<file path="config.mk">
export PLATFORM = asap7
export DESIGN_NAME = itlb_ptw
export DESIGN_NICKNAME = d
export VERILOG_FILES = /design/src/rtl/itlb_ptw.sv
export SDC_FILE = /design/constraint.sdc
export NUM_CORES = 1
export LEC_CHECK = 0
export BUFFER_PORTS_ARGS = -buffer_cell BUFx2_ASAP7_75t_R
export CAP_MARGIN = 20
export CORE_ASPECT_RATIO = 1.75
export CORE_MARGIN = 1
export CORE_UTILIZATION = 40
export CORNER = WC
export DETAILED_ROUTE_END_ITERATION = 8
export HOLD_SLACK_MARGIN = 3.0
export PLACE_DENSITY_LB_ADDON = 0.2
export SYNTH_ARGS = -nofsm -noshare
export SYNTH_HDL_FRONTEND = slang
export SYNTH_SLANG_ARGS = --single-unit
</file>
<file path="constraint.sdc">
# times in ps, capacitances in fF
create_clock -name clk_i -period 621 [get_ports clk_i]
set_input_delay 62.1 -clock clk_i [delete_from_list [all_inputs] [get_ports clk_i]]
set_output_delay 62.1 -clock clk_i [all_outputs]
set_load 0.5 [all_outputs]
</file>
<file path="src/rtl/itlb_ptw.sv">
`default_nettype none
// ------------------------------------------------------------------------
// itlb_ptw: Sv32 two-level page-table walker serving ITLB misses. rev 1.0
// ------------------------------------------------------------------------
module itlb_ptw #(
  parameter int VADDR_WD = 32,
  parameter int PADDR_WD = 34,
  parameter int MXLEN    = 32,
  parameter int ASID_WD  = 9
) (
  input  logic                clk_i,
  input  logic                rst_i,
  input  logic                flush_i,
  input  logic [MXLEN-1:0]    satp_i,
  input  logic                miss_valid_i,
  output logic                miss_ready_o,
  input  logic [VADDR_WD-1:0] miss_vaddr_i,
  input  logic [ASID_WD-1:0]  miss_asid_i,
  output logic                mem_req_valid_o,
  input  logic                mem_req_ready_i,
  output logic [PADDR_WD-1:0] mem_req_addr_o,
  input  logic                mem_resp_valid_i,
  input  logic [MXLEN-1:0]    mem_resp_data_i,
  input  logic                mem_resp_err_i,
  output logic                refill_valid_o,
  output logic [19:0]         refill_vpn_o,
  output logic [ASID_WD-1:0]  refill_asid_o,
  output logic [MXLEN-1:0]    refill_pte_o,
  output logic                refill_super_o,
  output logic                fault_valid_o,
  output logic                fault_access_o,
  output logic                busy_o
);

  typedef enum logic [2:0] {
    IDLE    = 3'd0,
    L1_REQ  = 3'd1,
    L1_WAIT = 3'd2,
    L0_REQ  = 3'd3,
    L0_WAIT = 3'd4,
    DONE    = 3'd5
  } state_t;

  state_t                state_q, state_d;
  logic [19:0]           vpn_q, vpn_d;
  logic [ASID_WD-1:0]    asid_q, asid_d;
  logic [PADDR_WD-1:0]   addr_q, addr_d;
  logic [MXLEN-1:0]      pte_q, pte_d;
  logic                  super_q, super_d;
  logic                  fault_q, fault_d;
  logic                  access_q, access_d;
  logic                  kill_q, kill_d;

  logic                  is_l1, kill_now, pte_v, pte_r, pte_w, pte_x, pte_a;
  logic [PADDR_WD-1:0]   l1_addr, l0_addr;
  logic                  unused_bits;

  assign unused_bits = ^{miss_vaddr_i[11:0], satp_i[30:22]};

  assign is_l1    = (state_q == L1_WAIT);
  assign kill_now = kill_q | flush_i;
  assign pte_v    = mem_resp_data_i[0];
  assign pte_r    = mem_resp_data_i[1];
  assign pte_w    = mem_resp_data_i[2];
  assign pte_x    = mem_resp_data_i[3];
  assign pte_a    = mem_resp_data_i[6];

  assign l1_addr = PADDR_WD'({satp_i[21:0], 12'h000})
                 + PADDR_WD'({miss_vaddr_i[31:22], 2'b00});
  assign l0_addr = PADDR_WD'({mem_resp_data_i[31:10], 12'h000})
                 + PADDR_WD'({vpn_q[9:0], 2'b00});

  always_comb begin
    state_d  = state_q;
    vpn_d    = vpn_q;
    asid_d   = asid_q;
    addr_d   = addr_q;
    pte_d    = pte_q;
    super_d  = super_q;
    fault_d  = fault_q;
    access_d = access_q;
    kill_d   = kill_q;
    case (state_q)
      IDLE: begin
        if (miss_valid_i && !flush_i) begin
          vpn_d    = miss_vaddr_i[31:12];
          asid_d   = miss_asid_i;
          kill_d   = 1'b0;
          fault_d  = 1'b0;
          access_d = 1'b0;
          super_d  = 1'b0;
          if (!satp_i[31]) begin
            pte_d   = {2'b00, miss_vaddr_i[31:12], 10'h0CB};
            state_d = DONE;
          end else begin
            addr_d  = l1_addr;
            state_d = L1_REQ;
          end
        end
      end
      L1_REQ, L0_REQ: begin
        kill_d = kill_now;
        if (mem_req_ready_i) state_d = (state_q == L1_REQ) ? L1_WAIT : L0_WAIT;
      end
      L1_WAIT, L0_WAIT: begin
        kill_d = kill_now;
        if (mem_resp_valid_i) begin
          state_d = DONE;
          if (kill_now) begin
            state_d = IDLE;
          end else if (mem_resp_err_i) begin
            fault_d  = 1'b1;
            access_d = 1'b1;
          end else if (!pte_v || (!pte_r && pte_w)) begin
            fault_d = 1'b1;
          end else if (!pte_r && !pte_x) begin
            // Pointer PTE: only legal at level 1
            if (is_l1) begin
              addr_d  = l0_addr;
              state_d = L0_REQ;
            end else begin
              fault_d = 1'b1;
            end
          end else if ((is_l1 && (mem_resp_data_i[19:10] != 10'd0)) || !pte_x || !pte_a) begin
            fault_d = 1'b1;
          end else begin
            pte_d   = mem_resp_data_i;
            super_d = is_l1;
          end
        end
      end
      DONE:    state_d = IDLE;
      default: state_d = IDLE;
    endcase
  end

  always_ff @(posedge clk_i) begin
    if (rst_i) begin
      state_q  <= IDLE;
      vpn_q    <= '0;
      asid_q   <= '0;
      addr_q   <= '0;
      pte_q    <= '0;
      super_q  <= 1'b0;
      fault_q  <= 1'b0;
      access_q <= 1'b0;
      kill_q   <= 1'b0;
    end else begin
      state_q  <= state_d;
      vpn_q    <= vpn_d;
      asid_q   <= asid_d;
      addr_q   <= addr_d;
      pte_q    <= pte_d;
      super_q  <= super_d;
      fault_q  <= fault_d;
      access_q <= access_d;
      kill_q   <= kill_d;
    end
  end

  logic in_done, pulse;
  assign in_done = (state_q == DONE);
  assign pulse   = in_done && !flush_i;

  assign miss_ready_o    = (state_q == IDLE) && !flush_i;
  assign busy_o          = (state_q != IDLE);
  assign mem_req_valid_o = (state_q == L1_REQ) || (state_q == L0_REQ);
  assign mem_req_addr_o  = mem_req_valid_o ? addr_q : '0;
  assign refill_valid_o  = pulse && !fault_q;
  assign fault_valid_o   = pulse && fault_q;
  assign fault_access_o  = pulse && fault_q && access_q;
  assign refill_vpn_o    = in_done ? vpn_q : '0;
  assign refill_asid_o   = in_done ? asid_q : '0;
  assign refill_pte_o    = in_done ? pte_q : '0;
  assign refill_super_o  = in_done && super_q;

  resp_in_wait_a: assert property (@(posedge clk_i) disable iff (rst_i)
    mem_resp_valid_i |-> (state_q == L1_WAIT || state_q == L0_WAIT));

endmodule
`default_nettype wire

</file>
<file path="asap7_excerpts/config.mk">
# From asap7/config.mk (excerpt)
# The design's config.mk overrides what is set with ?=.
export DONT_USE_CELLS          = *x1p*_ASAP7* *xp*_ASAP7*
export DONT_USE_CELLS          += SDF* ICG*
export PLACE_DENSITY ?= 0.60
export MIN_ROUTING_LAYER       ?= M2
export MIN_CLK_ROUTING_LAYER   ?= M4
export MAX_ROUTING_LAYER       ?= M7
</file>
<file path="asap7_excerpts/tech.lef">
# From asap7/lef/asap7_tech_1x_201209.lef (excerpt)
LAYER M1
  TYPE ROUTING ;
  DIRECTION VERTICAL ;
  PITCH 0.036 ;
  WIDTH 0.018 ;
END M1
LAYER M2
  TYPE ROUTING ;
  DIRECTION HORIZONTAL ;
  WIDTH 0.018 ;
  PITCH 0.045 0.036 ;
END M2
LAYER M3
  TYPE ROUTING ;
  DIRECTION VERTICAL ;
  PITCH 0.036 ;
  WIDTH 0.018 ;
END M3
LAYER M4
  TYPE ROUTING ;
  DIRECTION HORIZONTAL ;
  PITCH 0.048 ;
  WIDTH 0.024 ;
END M4
LAYER M5
  TYPE ROUTING ;
  DIRECTION VERTICAL ;
  PITCH 0.048 ;
  WIDTH 0.024 ;
END M5
LAYER M6
  TYPE ROUTING ;
  DIRECTION HORIZONTAL ;
  PITCH 0.064 ;
  WIDTH 0.032 ;
END M6
LAYER M7
  TYPE ROUTING ;
  DIRECTION VERTICAL ;
  PITCH 0.064 ;
  WIDTH 0.032 ;
  TYPE ROUTING ;
  DIRECTION VERTICAL ;
END M7
# From asap7/lef/asap7sc7p5t_28_R_1x_220121a.lef (excerpt)
SITE asap7sc7p5t
  CLASS CORE ;
  SIZE 0.054 BY 0.270 ;
END asap7sc7p5t
</file>
<file path="asap7_excerpts/setRC.tcl">
# From asap7/setRC.tcl (excerpt)
# Resistance in kohm and capacitance in fF, per um of wire. Final timing uses extracted values instead.
set_layer_rc -layer M2 -resistance 4.62311E-02 -capacitance 1.84542E-01
set_layer_rc -layer M3 -resistance 3.63251E-02 -capacitance 1.53955E-01
set_layer_rc -layer M4 -resistance 2.03083E-02 -capacitance 1.89434E-01
set_layer_rc -layer M5 -resistance 1.93005E-02 -capacitance 1.71593E-01
set_layer_rc -layer M6 -resistance 1.18619E-02 -capacitance 1.76146E-01
set_layer_rc -layer M7 -resistance 1.25311E-02 -capacitance 1.47030E-01
set_wire_rc -signal -resistance 3.23151E-02 -capacitance 1.73323E-01
set_wire_rc -clock -resistance 5.13971E-02 -capacitance 1.44549E-01
</file>
<file path="asap7_excerpts/cells.lib">
/* Parts of the Liberty data used for synthesis and timing (excerpt, values as in the source). It
   holds, for a selection of cell families, the type with the most total area after synthesis of the
   first run. It also covers part of the worst setup path after layout of the first run. Some of
   that path's arcs have their delay table, in full. Units and nominal conditions, the same in each
   file, are given once. Everything else is left out. */
/* asap7/lib/NLDM/asap7sc7p5t_INVBUF_RVT_SS_nldm_220122.lib.gz */
library (asap7sc7p5t_INVBUF_RVT_SS_nldm_211120) {
  delay_model : table_lookup;
  capacitive_load_unit (1,ff);
  leakage_power_unit : "1pW";
  time_unit : "1ps";
  voltage_unit : "1V";
  nom_temperature : 100;
  nom_voltage : 0.63;
  operating_conditions (PVT_0P63V_100C) {
    process : 1;
    temperature : 100;
    voltage : 0.63;
  }
  lu_table_template (delay_template_7x7_x1) {
    variable_1 : input_net_transition;
    variable_2 : total_output_net_capacitance;
  }
  cell (BUFx2_ASAP7_75t_R) {
    area : 0.0729;
    leakage_power () {
      value : 1885.9;
    }
    pin (Y) {
      direction : output;
      function : "A";
      timing () {
        related_pin : "A";
        timing_sense : positive_unate;
        timing_type : combinational;
        cell_rise (delay_template_7x7_x1) {
          index_1 ("5, 10, 20, 40, 80, 160, 320");
          index_2 ("1.44, 2.88, 5.76, 11.52, 23.04, 46.08, 92.16");
          values ( \
            "24.4071, 29.7048, 39.3654, 58.0474, 95.0163, 168.819, 316.285", \
            "26.3042, 31.6256, 41.1868, 59.9505, 96.839, 170.67, 318.201", \
            "29.897, 35.1704, 44.8399, 63.53, 100.531, 174.337, 321.807", \
            "36.702, 41.9959, 51.6744, 70.2806, 107.291, 181.112, 328.579", \
            "46.8935, 52.3365, 62.1418, 80.8792, 117.768, 191.583, 339.081", \
            "60.9308, 66.7068, 76.5867, 95.437, 132.318, 205.994, 353.48", \
            "79.8397, 86.3696, 96.8407, 115.442, 152.355, 226.391, 373.977" \
          );
        }
      }
    }
    pin (A) {
      direction : input;
      capacitance : 0.5065;
    }
  }
  cell (INVx1_ASAP7_75t_R) {
    area : 0.04374;
    pin (Y) {
      direction : output;
      function : "!A";
      timing () {
        related_pin : "A";
        timing_sense : negative_unate;
        timing_type : combinational;
        cell_fall (delay_template_7x7_x1) {
          index_1 ("5, 10, 20, 40, 80, 160, 320");
          index_2 ("0.72, 1.44, 2.88, 5.76, 11.52, 23.04, 46.08");
          values ( \
            "8.10077, 11.6397, 18.61, 32.5206, 60.4052, 116.053, 227.272", \
            "10.0385, 13.475, 20.5114, 34.4091, 62.2385, 117.783, 229.035", \
            "13.3213, 17.2632, 24.2587, 38.2193, 66.037, 121.527, 232.688", \
            "17.9629, 23.5335, 31.9242, 45.8725, 73.6283, 129.002, 240.03", \
            "24.2246, 32.2549, 44.0278, 61.344, 89.3587, 144.255, 254.776", \
            "32.7812, 43.8698, 60.0924, 84.6722, 119.795, 176.055, 286.655", \
            "43.8774, 59.4999, 82.2933, 116.631, 166.354, 236.966, 349.355" \
          );
        }
      }
    }
    pin (A) {
      direction : input;
      capacitance : 0.578766;
    }
  }
}
/* asap7/lib/NLDM/asap7sc7p5t_OA_RVT_SS_nldm_211120.lib.gz */
library (asap7sc7p5t_OA_RVT_SS_nldm_211120) {
  cell (OA211x2_ASAP7_75t_R) {
    area : 0.11664;
    leakage_power () {
      value : 2244.72;
    }
    pin (Y) {
      direction : output;
      function : "(A1 * B * C) + (A2 * B * C)";
    }
    pin (A1) {
      direction : input;
      capacitance : 0.452518;
    }
    pin (A2) {
      direction : input;
      capacitance : 0.481403;
    }
    pin (B) {
      direction : input;
      capacitance : 0.364942;
    }
    pin (C) {
      direction : input;
      capacitance : 0.375156;
    }
  }
}
/* asap7/lib/NLDM/asap7sc7p5t_SEQ_RVT_SS_nldm_220123.lib */
library (asap7sc7p5t_SEQ_RVT_SS_nldm_220123) {
  lu_table_template (delay_template_7x7) {
    variable_1 : input_net_transition;
    variable_2 : total_output_net_capacitance;
  }
  cell (DFFHQNx1_ASAP7_75t_R) {
    area : 0.2916;
    leakage_power () {
      value : 3148.24;
    }
    pin (QN) {
      direction : output;
      function : "IQN";
      timing () {
        related_pin : "CLK";
        timing_sense : non_unate;
        timing_type : rising_edge;
        cell_rise (delay_template_7x7) {
          index_1 ("5, 10, 20, 40, 80, 160, 320");
          index_2 ("0.72, 1.44, 2.88, 5.76, 11.52, 23.04, 46.08");
          values ( \
            "68.8935, 76.5347, 89.0468, 110.158, 148.157, 222.098, 369.315", \
            "70.7005, 78.3365, 90.8545, 111.962, 149.964, 223.905, 371.122", \
            "74.3807, 82.0118, 94.5251, 115.641, 153.635, 227.579, 374.803", \
            "81.1795, 88.81, 101.323, 122.435, 160.434, 234.392, 381.591", \
            "91.51, 99.1698, 111.686, 132.8, 170.79, 244.732, 391.961", \
            "106.218, 113.873, 126.389, 147.51, 185.513, 259.439, 406.666", \
            "126.752, 134.408, 146.944, 168.06, 206.058, 280.033, 427.459" \
          );
        }
      }
    }
    pin (CLK) {
      direction : input;
      capacitance : 0.446638;
    }
    pin (D) {
      direction : input;
      capacitance : 0.524726;
    }
    ff (IQN,IQNN) {
      clocked_on : "CLK";
      next_state : "!D";
    }
  }
}
/* asap7/lib/NLDM/asap7sc7p5t_SIMPLE_RVT_SS_nldm_211120.lib.gz */
library (asap7sc7p5t_SIMPLE_RVT_SS_nldm_211120) {
  cell (AND3x1_ASAP7_75t_R) {
    area : 0.08748;
    leakage_power () {
      value : 1507.8;
    }
    pin (Y) {
      direction : output;
      function : "(A * B * C)";
    }
    pin (A) {
      direction : input;
      capacitance : 0.548668;
    }
    pin (B) {
      direction : input;
      capacitance : 0.511133;
    }
    pin (C) {
      direction : input;
      capacitance : 0.510343;
    }
  }
  cell (NOR2x1_ASAP7_75t_R) {
    area : 0.08748;
    leakage_power () {
      value : 1352.53;
    }
    pin (Y) {
      direction : output;
      function : "(!A * !B)";
    }
    pin (A) {
      direction : input;
      capacitance : 0.940205;
    }
    pin (B) {
      direction : input;
      capacitance : 0.955654;
    }
  }
}
</file>
Word level (Yosys, flattened, before mapping)
Index checks and enable logic that the tools add are counted.
{"block": "word_totals", "ff_bits": 102, "inputBits": 112, "output_inout_bits": 102, "elab_cells": 122}
{"block": "classes", "add_sub_neg": 2, "n_eq_ne": 20, "mux": 54, "n_bitwise": 1, "reduce_logical": 36}
{"operator": "34-bit two-way mux", "n": 9}
{"operator": "32-bit two-way mux", "n": 9}
{"operator": "34-bit by 12-bit adder with 34-bit output", "n": 2}
{"operator": "34-bit one-hot mux with 2 select lines", "n": 1}
{"operator": "32-bit one-hot mux with 2 select lines", "n": 1}
{"operator": "3-bit two-way mux", "n": 10}
{"operator": "2-bit != test, second input constant", "n": 13}
{"operator": "20-bit two-way mux", "n": 1}
{"operator": "9-bit AND reduction", "n": 2}
{"operator": "1-bit two-way mux", "n": 17}
{"operator": "1-bit logical AND", "n": 10}
{"operator": "5-bit != test, second input constant", "n": 2}
{"operator": "10-bit nonzero test", "n": 1}
{"operator": "9-bit two-way mux", "n": 1}
{"operator": "3-bit one-hot mux with 3 select lines", "n": 1}
{"operator": "1-bit one-hot mux with 2 select lines", "n": 4}
{"operator": "8-bit AND reduction", "n": 1}
{"operator": "3-bit by 2-bit equality test with 1-bit output, second input constant", "n": 2}
{"operator": "3-bit equality test, second input constant", "n": 2}
{"operator": "1-bit logical NOT", "n": 6}
{"operator": "6-bit AND reduction", "n": 1}
{"operator": "5-bit AND reduction", "n": 1}
{"operator": "1-bit logical OR", "n": 4}
{"operator": "2-bit AND reduction", "n": 2}
{"operator": "other kinds (8)", "n": 10}

Logic depth before layout (Yosys ltp)
Gate-level depths: netlist of the first run.
{"block": "depth", "word_depth": 11, "depth_mapped": 9, "depth_no_buf": 5}

Worst setup path before layout of the first run
OpenSTA, ideal clock, no wires.
{"block": "synth_timing", "path_type": "flip-flop to output port", "start": "register state_q[0]", "end": "output fault_access_o", "arrival_time_ps": 393.6, "t_required_ps": 558.9, "setup_slack_ps": 165.3, "path_stages_with_launch": 9, "path_buffers": 4, "path_cell_list": "DFFHQNx1 > BUFx6f > BUFx2 > BUFx2 > OR3x1 > BUFx2 > OR3x1 > OR2x2 > INVx1"}
{"block": "synth_via", "elab_chain_len": 4}
{"item": "start, declared", "line": "44", "text": "state_t state_q, state_d;"}
{"item": "start signal, assigned", "line": "149", "text": "state_q <= state_d;"}
{"item": "3-bit equality test", "line": "162", "text": "assign in_done = (state_q == DONE);"}
{"item": "1-bit logical AND", "line": "163", "text": "assign pulse = in_done && !flush_i;"}
{"item": "1-bit logical AND (2 in series)", "line": "171", "text": "assign fault_access_o = pulse && fault_q && access_q;"}
{"item": "end, declared", "line": "31", "text": "output logic fault_access_o,"}
No other way between the ends.

Worst setup path after layout of the first run
{"block": "layout_timing", "start": "register state_q[1]", "end": "output refill_vpn_o[11]"}
{"block": "layout_via", "elab_chain_len": 2}
{"item": "3-bit equality test", "line": "162"}
{"item": "20-bit two-way mux", "line": "172", "text": "assign refill_vpn_o = in_done ? vpn_q : '0;"}
{"item": "end, declared", "line": "26", "text": "output logic [19:0] refill_vpn_o,"}
No other way between the ends.

Use of the excerpt's cells after synthesis of the first run
{"cell_type": "DFFHQNx1", "n": 100, "area_um2": 29.160}
{"cell_type": "OA211x2", "n": 68, "area_um2": 7.932}
{"cell_type": "BUFx2", "n": 95, "area_um2": 6.926}
{"cell_type": "AND3x1", "n": 71, "area_um2": 6.211}
{"cell_type": "NOR2x1", "n": 71, "area_um2": 6.211}
{"cell_type": "INVx1", "n": 60, "area_um2": 2.624}
{"cell_type": "other types (24)", "n": 280, "area_um2": 29.933}
{"cell_type": "all cells", "n": 745, "area_um2": 88.996}

Cell delays on the worst setup path of the routed design of the first run
Loads are pin plus wire capacitance. Wire resistance can move a delay away from a plain table lookup.
{"block": "layout_path_start", "path_type": "flip-flop to output port", "launch_clk_at_ps": 95.8}
{"cell_type": "DFFHQNx1", "pins": "CLK -> QN", "edge_in_out": "rise -> rise", "input_wire_delay_ps": 0.0, "in_slew_ps": 43.5, "load_fF": 1.76, "cell_delay_ps": 92.4}
{"cell_type": "BUFx2", "pins": "A -> Y", "edge_in_out": "rise -> rise", "input_wire_delay_ps": 0.1, "in_slew_ps": 43.6, "load_fF": 8.41, "cell_delay_ps": 60.5}
{"cell_type": "INVx1", "pins": "A -> Y", "edge_in_out": "rise -> fall", "input_wire_delay_ps": 0.9, "in_slew_ps": 68.0, "load_fF": 3.19, "cell_delay_ps": 42.0}
{"cell_type": "OR3x1", "pins": "B -> Y", "edge_in_out": "fall -> fall", "input_wire_delay_ps": 0.3, "in_slew_ps": 47.7, "load_fF": 5.60, "cell_delay_ps": 80.4}
{"cell_type": "BUFx10", "pins": "A -> Y", "edge_in_out": "fall -> fall", "input_wire_delay_ps": 0.4, "in_slew_ps": 69.7, "load_fF": 49.13, "cell_delay_ps": 65.9}
{"cell_type": "NOR2x1", "pins": "B -> Y", "edge_in_out": "fall -> rise", "input_wire_delay_ps": 32.3, "in_slew_ps": 120.4, "load_fF": 1.16, "cell_delay_ps": 34.1}
{"cell_type": "BUFx2", "pins": "A -> Y", "edge_in_out": "rise -> rise", "input_wire_delay_ps": 0.2, "in_slew_ps": 47.1, "load_fF": 0.80, "cell_delay_ps": 36.1}
{"block": "layout_path_end", "arrival_time_ps": 541.6, "t_required_ps": 558.9, "setup_slack_ps": 17.3}

==> flow_summary.ini, run 1 <==
[global_route]
grt_max_degree = 56
overflow = 0
grt_util_all_layers = 0.0972
grt_pass1_wl_mm = 3.59
grt_pass1_vias = 6675

[detailed_routing]
wl_per_cell_um = 2.40
drtIter0Drc = 162
firstDrtPassIters = 4
vias_per_cell = 7.13
drc_errors = 0
wirelength_mm = 2.38
ant_nets = 0
vias = 7065

[floorplanning]
die_h_um = 21.7
core_sq_um = 218
rows = 72
ios = 214
fp.dieW_um = 13.3
start_util = 0.408
die-area_sq_um = 288

[timing]
fin_crit_sh = 0.972
slew_viol_final = 0
max_clock_freq_mhz = 1660
hold_viol = 0
grt_setup_unrepaired = false
clock_skew_ps = 7.71
min_period_ps = 604
worstMarginPinSlew_ps = 191
tns_ps = 0
maxSlewHeadroom = 0.404
setup_viol = 0
fin_ws_ps = 17.3

[yosys]
syn_inst = 745
synth_area_per_cell_sq_um = 0.119
yosysMostFrequentCell = DFFHQNx1
synth_common_cells = DFFHQNx1 (100), BUFx2 (95), AND3x1 (71), NOR2x1 (71), OA211x2 (68)
synthFlopType = DFFHQNx1
synth.distinct_cells = 30
synth_seq_cells = 100
yosysTopAreaCellShare = 0.328
seq_area_frac_synth = 0.328
synth_warnings = 1
yosysTopAreaCell = DFFHQNx1
ys_async_sr_fraction = 0
synthTopCellsByArea = DFFHQNx1 (33%), OA211x2 (8.9%), BUFx2 (7.8%), AND3x1 (7.0%), NOR2x1 (7.0%)
syn-cell-area_sq_um = 89.0

[clocking]
clkLatencyLatePin_ps = 98
cts_tree = built
numCtsBuffers = 9
root_buffer = BUFx4
clkTransAtPathRegs_ps = 49
clock-sinks = 100
cts_buffer_depth = 2
cts_setup_buffers = 0
h-tree-depth = 3

[setup_path]
rrSetupSlack_ps = 38
worstSetupPathType = flop to primary output
arrival_ps = 542
cp-endpoint = refill_vpn_o[11]
reg2reg_from = state_q[0]
end_kind = primary output
r2r_end = addr_q[25]
startpoint = state_q[1]
crit_fanout = 45
worstRegToRegCells = 6
start_kind = flop
worstPathRequired_ps = 559

[pwr]
power_leakage_nw = 1250
finalPower_w = 0.000757
power_density_nw_per_um2 = 7500
ir_drop_mv = 3.05

[layout]
fillers = 1187
fin_util = 0.462
syn_to_final_growth_pct = 13.5
drive_gt1_frac = 0.396
antennaDiodeCount = 0
nNetsFinal = 954

[placement]
dp_slack_ps = 62.9
port_buffers = 190
place_congestion = 0.569
dp_hpwl_mm = 1.84

[run_status]
status = completed

[hold_path]
hp-class = input pin to flop

[flow_run]
max_cap_viol_count = 0
## worst min path at each step
stage / end / depth (start not counted) / start / slack [ps]
final: vpn_q[7] / 2 / miss_vaddr_i[19] / 10
after global routing: vpn_q[5] / 2 / miss_vaddr_i[17] / 4
after CTS: asid_q[1] / 2 / miss_asid_i[1] / 5
after detailed placement: pte_q[0] / 1 / pte_q[0] / 84
after global placement: pte_q[6] / 1 / pte_q[6] / 83
after floorplan: pte_q[7] / 2 / mem_resp_data_i[7] / 75
## through the flow
| stage | instance area (sq um) | cells | hold WS, ps |
|---|---|---|---|
| after floorplan | 89.0 | 746 | 75.4 |
| after global placement | 98.1 | 966 | 82.8 |
| after detailed placement | 98.1 | 966 | 83.5 |
| after CTS | 101 | 989 | 4.74 |
| after global routing | 101 | 991 | 3.76 |
| final | 101 | 991 | 10.3 |
## cell type report
cell class	instances	area, sq um	share of cell area
Multi-Input combinational cell	443	45.7	0.452
Clock buffer	11	1.15	0.0114
Timing Repair Buffer	225	17.0	0.169
Inverter	61	2.74	0.0271
Tap cell	144	4.20	0.0416
Tie cell	2	0.0875	0.000866
Clock inverter	5	0.933	0.00924
Sequential cell	100	29.2	0.289
## cell usage in the layout, fill, tap and decap left out, drive strengths merged
| cell | instances |
|---|---|
| CKINVDC | 2 |
| NOR3 | 1 |
| AOI221 | 2 |
| AOI21 | 26 |
| BUF | 236 |
| AO32 | 3 |
| DFFHQN | 100 |
| INV | 64 |
| XOR2 | 1 |
| OA211 | 68 |
| AND5 | 4 |
| AND2 | 6 |
| NAND3 | 4 |
| OR4 | 36 |
| OR3 | 7 |
| OR2 | 3 |
| AO211 | 1 |
| NAND2 | 37 |
| NOR2 | 71 |
| AOI211 | 21 |
| AND4 | 28 |
| OA21 | 5 |
| AND3 | 71 |
| AO221 | 1 |
| TIELO | 2 |
| AO21 | 47 |
## state kept, by name, summed over array words and instances, names as in the netlist
register,flops
kill_q,1
access_q,1
addr_q,32
fault_q,1
state_q,3
asid_q,9
super_q,1
pte_q,32
vpn_q,20
## kinds of logic after synthesis
family	count (synthesis)	synth area share
DFF	100	0.328
xor gates and xnor gates	1	0.00180
other	1	0.000491
buffers and inverters	201	0.159
and+or+nand+nor	268	0.281
AOI/OAI and AO/OA	174	0.229
## worst max-delay path, cell delays in order, from the launching register on
cell      delay [ps]
DFFHQNx1          92
BUFx2             60
INVx1             42
OR3x1             80
BUFx10            66
NOR2x1            34
BUFx2             36
## repair_timing
item / CTS / global route
resized for setup: 1 / 3
endpoints found under the hold margin: 7 / 2
setup endpoints to repair: 1 / 27
hold buffers: 7 / 2
## per-layer routing
layer,track usage,wire length (um),share of wire
M7,0,0,0
M6,0,0,0
M5,0.0417,140,0.059
M4,0.0236,167,0.070
M3,0.198,1180,0.50
M2,0.210,888,0.37
## report_power, final
part	internal, W	leakage, nW	switching (W)
clock	0.0000296	27.1	0.0000547
combinational	0.000166	951	0.000233
sequential	0.000241	267	0.0000318
total	0.000436	1250	0.000320
Power figures use the tool's default switching activity.
==> run 2, diff against run 1 <==
--- a/config.mk
+++ b/config.mk
@@ -11,6 +11,7 @@
 export CORE_MARGIN = 1
 export CORE_UTILIZATION = 40
 export CORNER = WC
+export CTS_BUF_LIST = BUFx2_ASAP7_75t_R BUFx4_ASAP7_75t_R BUFx8_ASAP7_75t_R
 export DETAILED_ROUTE_END_ITERATION = 8
 export HOLD_SLACK_MARGIN = 3.0
 export PLACE_DENSITY_LB_ADDON = 0.2
==> run 2 against run 1 <==
Effect of this change:
- utilization grew 0.053 points
- maximum frequency about the same
- clock skew about the same
- via count up 0.23%
- critical endpoint is now refill_vpn_o[9]
- register-to-register slack is essentially flat
- hold slack got worse by 0.26 ps
- clock power grew 4.5%
- count of clock-buffer cells in the layout did not move
- largest power group unchanged
- sequential power about the same
- die area stayed put
- total power up 0.50%
- critical path type unchanged
- final area increased by 0.12%
==> flow_summary.ini, run 2 (synthesis results as in run 1) <==
[layout]
reg_top3 = addr_q: 32 flops, pte_q: 32 flops, vpn_q: 20 flops
layout_common_cells = BUFx2 (213), DFFHQNx1 (98), NOR2x1 (71), AND3x1 (71), OA211x2 (68)
final_common_cell = BUFx2
finalNonFillerCells = 991
antennaDiodeCount = 0
nNetsFinal = 954
drive_gt1_frac = 0.396
syn_to_final_growth_pct = 13.6

[setup_path]
reg2reg_from = state_q[0]
r2r_end = addr_q[25]
crit_fanout = 45
worstSetupPathType = flop to primary output
start_kind = flop
worstRegToRegCells = 6
end_kind = primary output
worstPathRequired_ps = 559
rrSetupSlack_ps = 38
arrival_ps = 542

[hold_path]
hp-start = miss_vaddr_i[19]
hp-class = input pin to flop
hold_path_depth = 2
whs_endpoint = vpn_q[7]

[detailed_routing]
wl_m2_um = 887
vias_per_cell = 7.15
dr_wl_m4_um = 168
ant_nets = 0
wl_per_cell_um = 2.40
route.m3.wl_mm = 1.18
vias = 7081
firstDrtPassIters = 4
drtIter0Drc = 167
drc_errors = 0
wirelength_mm = 2.38

[global_route]
grt_util_all_layers = 0.0972
overflow = 0
grt_pass1_vias = 6664
grt_pass1_wl_mm = 3.59
grt_max_degree = 56

[timing]
clock_skew_ps = 7.75
setup_viol = 0
grt_setup_unrepaired = false
fin_crit_sh = 0.973
fin_worst_hold_slack_ps = 10.1
slew_viol_final = 0
max_clock_freq_mhz = 1660
hold_viol = 0
min_period_ps = 604
maxSlewHeadroom = 0.398
tns_ps = 0
worstMarginPinSlew_ps = 193

[placement]
dp_hpwl_mm = 1.84
dp.cells = 966
port_buffers = 190
place_congestion = 0.569

[floorplanning]
start_util = 0.408
core_sq_um = 218
die_h_um = 21.7
fp.dieW_um = 13.3
rows = 72
ios = 214
die-area_sq_um = 288

[flow_run]
max_cap_viol_count = 0

[clocking]
clock-sinks = 100
root_buffer = BUFx4
numCtsBuffers = 9
cts_tree = built
h-tree-depth = 3
cts_setup_buffers = 0
clkTransAtPathRegs_ps = 49
cts_buffer_depth = 2
clkLatencyLatePin_ps = 98

[pwr]
power_leakage_nw = 1250
clockPowerShare = 0.116
p_int_w = 0.000440
power_density_nw_per_um2 = 7530
switchingPower_w = 0.000319
combPwrFrac = 0.526
swShare = 0.420
seq_power_share = 0.358
ir_drop_mv = 3.03

[run_status]
status = completed
[run 2: power by group through the flow]
stage                     registers [W]  logic [W]  clock network (W)
after detailed placement       0.000280   0.000397                  0
after global routing           0.000276   0.000419          0.0000928
final                          0.000273   0.000400          0.0000881
after global placement         0.000280   0.000393                  0
after CTS                      0.000273   0.000399          0.0000888
after floorplan                0.000274   0.000400                  0
[run 2: cell type report]
type	instances	area, sq um
Clock buffer	11	1.27
Clock inverter	5	0.933
Fill cell	1189	117
Inverter	61	2.74
Multi-Input combinational cell	443	45.7
Sequential cell	100	29.2
Tap cell	144	4.20
Tie cell	2	0.0875
Timing Repair Buffer	225	17.0
[run 2: worst max path at each step]
stage                     cells after the start  startpoint              end  slack [ps]
final                                         6  state_q[1]  refill_vpn_o[9]          17
after global routing                          5  state_q[0]   refill_valid_o           4
after CTS                                     6  state_q[1]  refill_vpn_o[9]           8
after detailed placement                      6  state_q[0]       addr_q[25]          63
after global placement                        6  state_q[0]       addr_q[30]          69
after floorplan                               8  state_q[0]   fault_access_o         165
[run 2: stage by stage]
stage                     total power, W  cell area [sq um]   util  setup WS, ps
final                           0.000761                101  0.463          16.9
after global routing            0.000788                101  0.463          3.98
after CTS                       0.000760                101  0.462          7.55
after detailed placement        0.000677               98.1  0.449          62.9
after global placement          0.000673               98.1  0.449          69.4
after floorplan                 0.000674               89.0      -           165
[run 2: critical path, cell delays in order, from the launching register on]
cell,delay (ps)
DFFHQNx1,92
BUFx2,61
INVx1,42
OR3x1,81
BUFx10,66
NOR2x1,36
BUFx2,37
[run 2: layer usage]
metal,track usage,share of wire,up-vias
M7,0,0,-
M6,0,0,0
M5,0.0411,0.058,0
M4,0.0236,0.071,115
M3,0.198,0.50,455
M2,0.211,0.37,3785
M1,-,-,2726
[run 2: what timing repair did]
item                       CTS  global route
hold buffers                 7             2
resized for setup            1             3
hold endpoints to repair     7             2
setup endpoints to repair    1            27
